[src/rtl/regfile_mp_pkg.sv]
// rtl/regfile_mp_pkg.sv - shared state encodings, defaults and enable levels for the register bank
package regfile_mp_pkg;

  typedef enum logic {
    REGFILE_CLEAR = 1'b0,
    REGFILE_IDLE  = 1'b1
  } rf_state_e;

  localparam int DEF_DATA_W = 32;
  localparam int DEF_ADDR_W = 4;

  // Write enable is active-low on the datapath side
  localparam logic ENABLE_  = 1'b0;
  localparam logic DISABLE_ = 1'b1;
  localparam logic HIGH     = 1'b1;
  localparam logic LOW      = 1'b0;

endpackage

[src/rtl/regfile_rd_port.sv]
// rtl/regfile_rd_port.sv - one registered read port with write-first bypass and zero-entry mask
module regfile_rd_port
  import regfile_mp_pkg::*;
#(
  parameter int DATA_W   = DEF_DATA_W,
  parameter int ADDR_W   = DEF_ADDR_W,
  parameter bit ZERO_REG = 1'b0
) (
  input  logic              clk_i,
  input  logic              reset_i,
  input  logic              idle_i,
  input  logic              wr_en_i,
  input  logic [ADDR_W-1:0] wr_addr_i,
  input  logic [DATA_W-1:0] wr_data_i,
  input  logic [ADDR_W-1:0] rd_addr_i,
  input  logic [DATA_W-1:0] mem_i [1<<ADDR_W],
  output logic [DATA_W-1:0] rd_data_o
);

  logic [DATA_W-1:0] rd_data_q, rd_data_d;

  // Priority: clear sweep blanks output, then hardwired zero, then bypass, then array
  always_comb begin
    rd_data_d = mem_i[rd_addr_i];
    if (wr_en_i && (rd_addr_i == wr_addr_i)) rd_data_d = wr_data_i;
    if (ZERO_REG && (rd_addr_i == '0)) rd_data_d = '0;
    if (!idle_i) rd_data_d = '0;
  end

  always_ff @(posedge clk_i) begin
    if (reset_i) rd_data_q <= '0;
    else         rd_data_q <= rd_data_d;
  end

  assign rd_data_o = rd_data_q;

endmodule

[src/rtl/regfile_mp.sv]
// rtl/regfile_mp.sv - multi-port architectural register bank with post-reset clear sweep
module regfile_mp
  import regfile_mp_pkg::*;
#(
  parameter int DATA_W   = DEF_DATA_W,
  parameter int ADDR_W   = DEF_ADDR_W,
  parameter int NUM_RD   = 2,
  parameter bit ZERO_REG = 1'b0
) (
  input  logic                     clk,
  input  logic                     reset,
  input  logic [ADDR_W-1:0]        wr_addr,
  input  logic [DATA_W-1:0]        wr_data,
  input  logic                     we_,
  input  logic [NUM_RD*ADDR_W-1:0] rd_addr,
  output logic [NUM_RD*DATA_W-1:0] rd_data,
  output logic                     ready
);

  localparam int DEPTH = 1 << ADDR_W;

  rf_state_e         state_q;
  logic [ADDR_W-1:0] clr_ptr_q;
  logic              ready_q;
  logic [DATA_W-1:0] mem_q [DEPTH];

  logic idle, wr_en, wr_keep;

  assign idle    = (state_q == REGFILE_IDLE);
  assign wr_en   = idle && (we_ == ENABLE_);
  assign wr_keep = wr_en && !(ZERO_REG && (wr_addr == '0));

  always_ff @(posedge clk) begin
    if (reset) begin
      state_q   <= REGFILE_CLEAR;
      clr_ptr_q <= '0;
      ready_q   <= LOW;
    end else if (state_q == REGFILE_CLEAR) begin
      if (clr_ptr_q == '1) begin
        state_q <= REGFILE_IDLE;
        ready_q <= HIGH;
      end else begin
        clr_ptr_q <= clr_ptr_q + 1'b1;
      end
    end
  end

  // Array has no reset; the sweep is what guarantees zeroed contents
  always_ff @(posedge clk) begin
    if (!reset) begin
      if (state_q == REGFILE_CLEAR) mem_q[clr_ptr_q] <= '0;
      else if (wr_keep)             mem_q[wr_addr]   <= wr_data;
    end
  end

  for (genvar k = 0; k < NUM_RD; k++) begin : g_rd
    regfile_rd_port #(
      .DATA_W  (DATA_W),
      .ADDR_W  (ADDR_W),
      .ZERO_REG(ZERO_REG)
    ) u_rd (
      .clk_i    (clk),
      .reset_i  (reset),
      .idle_i   (idle),
      .wr_en_i  (wr_en),
      .wr_addr_i(wr_addr),
      .wr_data_i(wr_data),
      .rd_addr_i(rd_addr[k*ADDR_W +: ADDR_W]),
      .mem_i    (mem_q),
      .rd_data_o(rd_data[k*DATA_W +: DATA_W])
    );
  end

  assign ready = ready_q;

endmodule

[config.mk]
export PLATFORM = asap7
export DESIGN_NAME = regfile_mp
export DESIGN_NICKNAME = d
export VERILOG_FILES = /design/src/rtl/regfile_mp_pkg.sv /design/src/rtl/regfile_rd_port.sv /design/src/rtl/regfile_mp.sv
export SDC_FILE = /design/constraint.sdc
export NUM_CORES = 1
export LEC_CHECK = 0
export ABC_AREA = 1
export BUFFER_PORTS_ARGS = -buffer_cell BUFx4_ASAP7_75t_R
export CAP_MARGIN = 20
export CORE_UTILIZATION = 35
export CORNER = TC
export DETAILED_ROUTE_END_ITERATION = 10
export PLACE_DENSITY_LB_ADDON = 0.25
export SYNTH_ARGS = -nofsm -noshare
export SYNTH_HDL_FRONTEND = slang
export SYNTH_SLANG_ARGS = --single-unit
[constraint.sdc]
# times in ps, capacitances in fF
create_clock -name clk -period 340 [get_ports clk]
set_clock_uncertainty 10 [all_clocks]
set_input_delay 17 -clock clk [delete_from_list [all_inputs] [get_ports clk]]
set_output_delay 17 -clock clk [all_outputs]
set_load 0.5 [all_outputs]
==> flow_metrics.env, run 1 <==
export IMPL_power_w=0.00534
export IMPL_hold_path_class="in2reg"
export IMPL_grt_max_degree=116
export IMPL_ir_worst_vdd_uv=5500
export IMPL_slew_headroom_pct=0.535
export IMPL_grt_pass1_vias=35000
export IMPL_pre_cts_ws_ps=23.2
export IMPL_cts_made_buffers=37
export IMPL_via_count=40900
export IMPL_fin_crit_sh_pct=101
export IMPL_dr_pass1_iters=4
export IMPL_leakagePower_nw=483
export IMPL_reg2reg_from="idle$_SDFF_PP0_"
export IMPL_cp_arrival_ps=412
export IMPL_period_minus_slack_ps=343
export IMPL_startpoint="idle$_SDFF_PP0_"
export IMPL_cts_root_buf="BUFx8"
export IMPL_timing_fmax_ghz=2.92
export IMPL_dieHeight_um=40.6
export IMPL_final_common_cell="AOI21x1"
export IMPL_status="finished with violations"
export IMPL_ant_nets=0
export IMPL_start_util_pct=35.3
export IMPL_clock_path_buffers=3
export IMPL_hpwl_mm=9.98
export IMPL_clock_latency_ps=102
export IMPL_avgRoutedWirePerCell_um=3.58
export IMPL_drc=0
export IMPL_fin_ws_ps=-2.55
export IMPL_crit_type="reg2reg"
export IMPL_die_area_mm2=0.00165
export IMPL_synthesis_nets=4212
export IMPL_worstHoldStart="wr_data[30]"
export IMPL_clock_sinks=582
export IMPL_ys_types=31
export IMPL_io_pins=112
export IMPL_yosys_warnings=1
export IMPL_maxSlewViolCount=0
export IMPL_worstMarginPinSlew_ps=318
export IMPL_final_util_pct=37.8
export IMPL_core_mm2=0.00148
export IMPL_drive_above_1_share_pct=18.8
export IMPL_rows=142
export IMPL_seq_area_frac_synth_pct=32.5
export IMPL_rsz0062_at_grt="no"
export IMPL_syn_instance_count=4165
export IMPL_cap_violations=0
export IMPL_finalHoldViolations=0
export IMPL_area_growth_pct=7.14
export IMPL_setup_viol=1
export IMPL_cts_tree="done"
export IMPL_violations="negative setup slack"
export IMPL_nNetsFinal=4319
export IMPL_clk_pin_slew_ps=24
export IMPL_grt_use_total_pct=11.9
export IMPL_mostFrequentLayoutCells="AOI21x1 (790), OAI21x1 (771), DFFHQNx1 (581)"
export IMPL_gp_congestion=0.564
export IMPL_cp_required_ps=410
export IMPL_grt_pass1_wl_mm=23.6
export IMPL_avgSynthCellArea_um2=0.125
export IMPL_powerDensity_mw_per_mm2=9560
export IMPL_die_x_um=40.6
export IMPL_syn_area_um2=522
export IMPL_drt_total_wl_mm=16.7
export IMPL_start_kind="flop"
export IMPL_port_buffers=111
export IMPL_grt_overflow=0
export IMPL_diodes=0
export IMPL_hold_ws_ps=7.09
export IMPL_end_kind="flop"
export IMPL_ys_ff_latch=582
export IMPL_htree_levels=2
export IMPL_timing_reg2reg_setup_slack_ps=-3
export IMPL_via_per_inst=8.78
export IMPL_crit_fanout=115
export IMPL_nFillCells=7110
export IMPL_drt_first_iter_violations=557
report_power, final:
group | internal, W | switching [W] | total (W)
combinational | 0.000427 | 0.000644 | 0.00107
clock | 0.000855 | 0.000807 | 0.00166
sequential | 0.00236 | 0.000254 | 0.00261
state kept, by name, indices dropped and copies added (netlist names):
signal               flops
mem_q                  512
ready                    1
g_rd.u_rd.rd_data_o     64
clr_ptr_q                4
idle                     1
layout make-up:
class	instances	area [um^2]	area share (%)
multi-input cells	2862	303	54.1
flip-flops and latches	582	170	30.4
repair buffers	493	47.4	8.48
inverters	296	13.5	2.42
clock buffers	52	13.5	2.42
well taps	356	10.4	1.86
clock inverters	13	1.79	0.321
through the flow:
stage / setup TNS [ps] / cells / area (um^2)
2_1_floorplan: 0 / 4165 / 522
3_3_place_gp: 0 / 4370 / 528
3_5_place_dp: 0 / 4370 / 528
4_1_cts: 0 / 4653 / 559
5_1_grt: 0 / 4654 / 559
6_report: -2.55 / 4654 / 559
critical path: stages, from the launching register on:
cell and delay [ps]:
DFFHQNx2 68, NOR2x2 20, NAND2x2 18, BUFx6f 30, OR3x1 74, OAI21x1 10
layer usage:
metal / track usage [%] / wire length [um] / up-vias
M1: - / - / 14500
M2: 28.7 / 6460 / 23500
M3: 24.6 / 8230 / 2621
M4: 2.31 / 1620 / 255
M5: 1.80 / 359 / 0
M6: 0 / 0 / 0
M7: 0 / 0 / -
synth_stat cells, drive strengths merged:
library cell | number | share of area, %
AND2 | 51 | 0.85
AND3 | 39 | 0.68
AO21 | 200 | 3.4
AOI21 | 790 | 18
AOI211 | 3 | 0.10
BUF | 425 | 6.9
DFFHQN | 582 | 33
INV | 296 | 2.5
NAND2 | 295 | 5.1
NAND3 | 6 | 0.18
NOR2 | 55 | 0.99
OA21 | 145 | 2.8
OA211 | 2 | 0.045
OAI21 | 771 | 17
OAI22 | 32 | 0.89
OR3 | 459 | 7.7
XNOR2 | 6 | 0.18
XOR2 | 8 | 0.25
logic make-up after synthesis:
group / synth area share, %
DFF: 32.5
and+or+nand+nor: 15.5
xor gates and xnor gates: 0.430
buffers and inverters: 9.47
AOI/OAI and AO/OA: 42.1
final timing paths:
| path | endpoint | depth (start not counted) |
|---|---|---|
| max reg2reg | mem_q[372]$_DFFE_PP_ | 5 |
| min reg2reg | mem_q[190]$_DFFE_PP_ | 1 |
| min | mem_q[510]$_DFFE_PP_ | 6 |
| max | mem_q[372]$_DFFE_PP_ | 5 |
timing repair:
action,4_1_cts,5_1_grt
hold endpoints to repair,474,0
resized for setup,0,1
setup buffers,0,1
setup endpoints to repair,0,91
hold buffers,218,0
Note: power is estimated with default switching activity, not from simulation.
==> inputs of run 2 (changes only) <==
--- a/config.mk
+++ b/config.mk
@@ -5,7 +5,6 @@
 export SDC_FILE = /design/constraint.sdc
 export NUM_CORES = 1
 export LEC_CHECK = 0
-export ABC_AREA = 1
 export BUFFER_PORTS_ARGS = -buffer_cell BUFx4_ASAP7_75t_R
 export CAP_MARGIN = 20
 export CORE_UTILIZATION = 35
==> run 2 against run 1 <==
  * The run now ends clean
  * Worst hold slack gained 6.6 ps
  * Wire length shrank 11%
  * Power is 18% lower
  * Setup slack better by 9.2 ps
  * Synthesized cell count is 13% lower
==> flow_metrics.env, run 2 <==
export IMPL_setup_viol=0
export IMPL_powerDensity_mw_per_mm2=8950
export IMPL_wl_m4_mm=1.65
export IMPL_synth_commonest_cells="INVx1 (593), DFFHQNx1 (582), BUFx2 (308)"
export IMPL_synth_top_cell_by_area="DFFHQNx1"
export IMPL_mostFrequentLayoutCells="INVx1 (589), DFFHQNx1 (582), NAND2x1 (293)"
export IMPL_seq_area_frac_synth_pct=37.1
export IMPL_timing_reg2reg_setup_slack_ps=7
export IMPL_routed_wl_m3_mm=7.00
export IMPL_final_common_cell="INVx1"
export IMPL_startpoint="idle$_SDFF_PP0_"
export IMPL_htree_levels=2
export IMPL_drive_above_1_share_pct=34.8
export IMPL_reg2reg_from="idle$_SDFF_PP0_"
export IMPL_status="finished clean"
export IMPL_grt_pass1_vias=30100
export IMPL_slew_headroom_pct=32.3
export IMPL_dr_pass1_iters=5
export IMPL_worstHoldStart="wr_data[27]"
export IMPL_grt_max_degree=75
export IMPL_area_growth_pct=7.32
export IMPL_rsz0062_at_grt="no"
export IMPL_timing_rr_end="mem_q[329]$_DFFE_PP_"
export IMPL_hold_path_class="in2reg"
export IMPL_ir_worst_vdd_uv=4080
export IMPL_clk_pin_slew_ps=17
export IMPL_grt_overflow=0
export IMPL_postCtsSetupRepairBufs=0
export IMPL_syn_area_um2=457
export IMPL_io_pins=112
export IMPL_die_area_mm2=0.00145
export IMPL_rows=133
export IMPL_timing_fmax_ghz=3.00
export IMPL_grt_pass1_wl_mm=20.6
export IMPL_cts_tree="done"
export IMPL_maxSlewViolCount=0
export IMPL_cp_required_ps=421
export IMPL_synth_most_common_cell="INVx1"
export IMPL_ys_flop_type="DFFHQNx1"
export IMPL_crit_type="reg2reg"
export IMPL_via_count=36600
export IMPL_start_util_pct=35.3
export IMPL_gp_congestion=0.576
export IMPL_clock_path_buffers=3
export IMPL_die_x_um=38.1
export IMPL_cap_violations=0
export IMPL_cp_arrival_ps=414
export IMPL_min_path_cells=5
export IMPL_rr_worst_depth=7
export IMPL_worstMarginPinSlew_ps=217
export IMPL_crit_fanout=32
export IMPL_clock_latency_ps=101
export IMPL_synth_top_cells_by_area="DFFHQNx1 (37%), OA211x2 (7.2%), AO22x2 (5.7%)"
export IMPL_clock_sinks=582
export IMPL_dieHeight_um=38.1
export IMPL_end_kind="flop"
export IMPL_cts_root_buf="BUFx8"
export IMPL_nNetsFinal=3738
export IMPL_final_util_pct=37.9
export IMPL_tns_ps=0
export IMPL_grt_use_total_pct=11.9
export IMPL_diodes=0
export IMPL_wl_m2_mm=6.05
export IMPL_drt_first_iter_violations=894
export IMPL_holdPathEnd="mem_q[283]$_DFFE_PP_"
export IMPL_fin_crit_sh_pct=98.1
export IMPL_start_kind="flop"
export IMPL_yosys_warnings=1
export IMPL_postPlaceCellArea_um2=464
export IMPL_port_buffers=111
export IMPL_leakagePower_nw=450
export IMPL_via_per_inst=9.04
export IMPL_synthesis_nets=3687
export IMPL_largest_reg_flops=512
export IMPL_drt_total_wl_mm=14.9
export IMPL_ys_ff_latch=582
export IMPL_drc=0
export IMPL_ys_types=34
export IMPL_period_minus_slack_ps=333
export IMPL_async_reset_ff_share_pct=0
export IMPL_finalHoldViolations=0
export IMPL_avgSynthCellArea_um2=0.126
export IMPL_avgRoutedWirePerCell_um=3.68
export IMPL_cts_made_buffers=37
export IMPL_design_area_um2=491
export IMPL_hpwl_mm=8.70
export IMPL_ant_nets=0
export IMPL_top_register="mem_q"
export IMPL_core_mm2=0.00130
export IMPL_syn_instance_count=3640
export IMPL_synth_top_area_share_pct=37.1
[run 2: what timing repair did]
action                     in CTS  in global routing
hold endpoints to repair      582                  0
gates resized for setup         0                  2
hold buffers                  134                  0
setup endpoints to repair       0                  2
[run 2: worst max-delay path, cell delays in order (launching register included)]
cell and delay, ps:
DFFHQNx1 70, OR3x1 45, OR3x2 50, NOR2x1 27, OAI21x1 15, BUFx6f 28
AO22x2 44, BUFx2 19
[run 2: report_power, final]
group          total, W  switching, W  internal (W)
Combinational  0.000576      0.000318      0.000258
Sequential      0.00208     0.0000145       0.00206
Clock           0.00174      0.000777      0.000961
Total           0.00439       0.00111       0.00328
[run 2: layout make-up]
type / count / area [um^2]
multi-input cells: 2097 / 231
flip-flops and latches: 582 / 170
clock inverters: 2 / 0.787
well taps: 333 / 9.71
repair buffers: 379 / 37.2
inverters: 594 / 26.1
clock buffers: 64 / 15.7
fillers: 6357 / 805
[run 2: through the flow]
step / cells / total power, W / setup slack [ps] / hold slack [ps]
finish: 4051 / 0.00439 / 6.63 / 13.7
global route: 4051 / 0.00447 / 0.789 / 7.68
CTS: 4051 / 0.00439 / 6.86 / 2.55
detailed placement: 3851 / 0.00269 / 18.0 / 34.0
global placement: 3851 / 0.00269 / 18.6 / 33.8
floorplan: 3640 / 0.00258 / 63.9 / 3.47
[run 2: layer usage]
metal  global-route usage, %  part of all wire [%]
M7                         0                     0
M5                      1.15                   1.2
M3                      23.6                    47
M4                      2.94                    11
M6                         0                     0
M2                      30.1                    41
[run 2: worst max-delay path by stage]
| stage | endpoint | slack (ps) | cells past startpoint |
|---|---|---|---|
| 3_5_place_dp | mem_q[43]$_DFFE_PP_ | 18 | 6 |
| 6_report | mem_q[329]$_DFFE_PP_ | 7 | 7 |
| 3_3_place_gp | mem_q[49]$_DFFE_PP_ | 19 | 6 |
| 5_1_grt | mem_q[52]$_DFFE_PP_ | 0.8 | 6 |
| 2_1_floorplan | mem_q[100]$_DFFE_PP_ | 64 | 7 |
| 4_1_cts | mem_q[312]$_DFFE_PP_ | 7 | 7 |
[run 2: kinds of logic after synthesis]
logic type / Yosys count / share of synthesized area (%)
AO/OA/AOI/OAI: 1386 / 36.7
flip-flops: 582 / 37.1
AND/OR/NAND/NOR: 703 / 13.6
XOR/XNOR: 8 / 0.281
buffers and inverters: 961 / 12.3
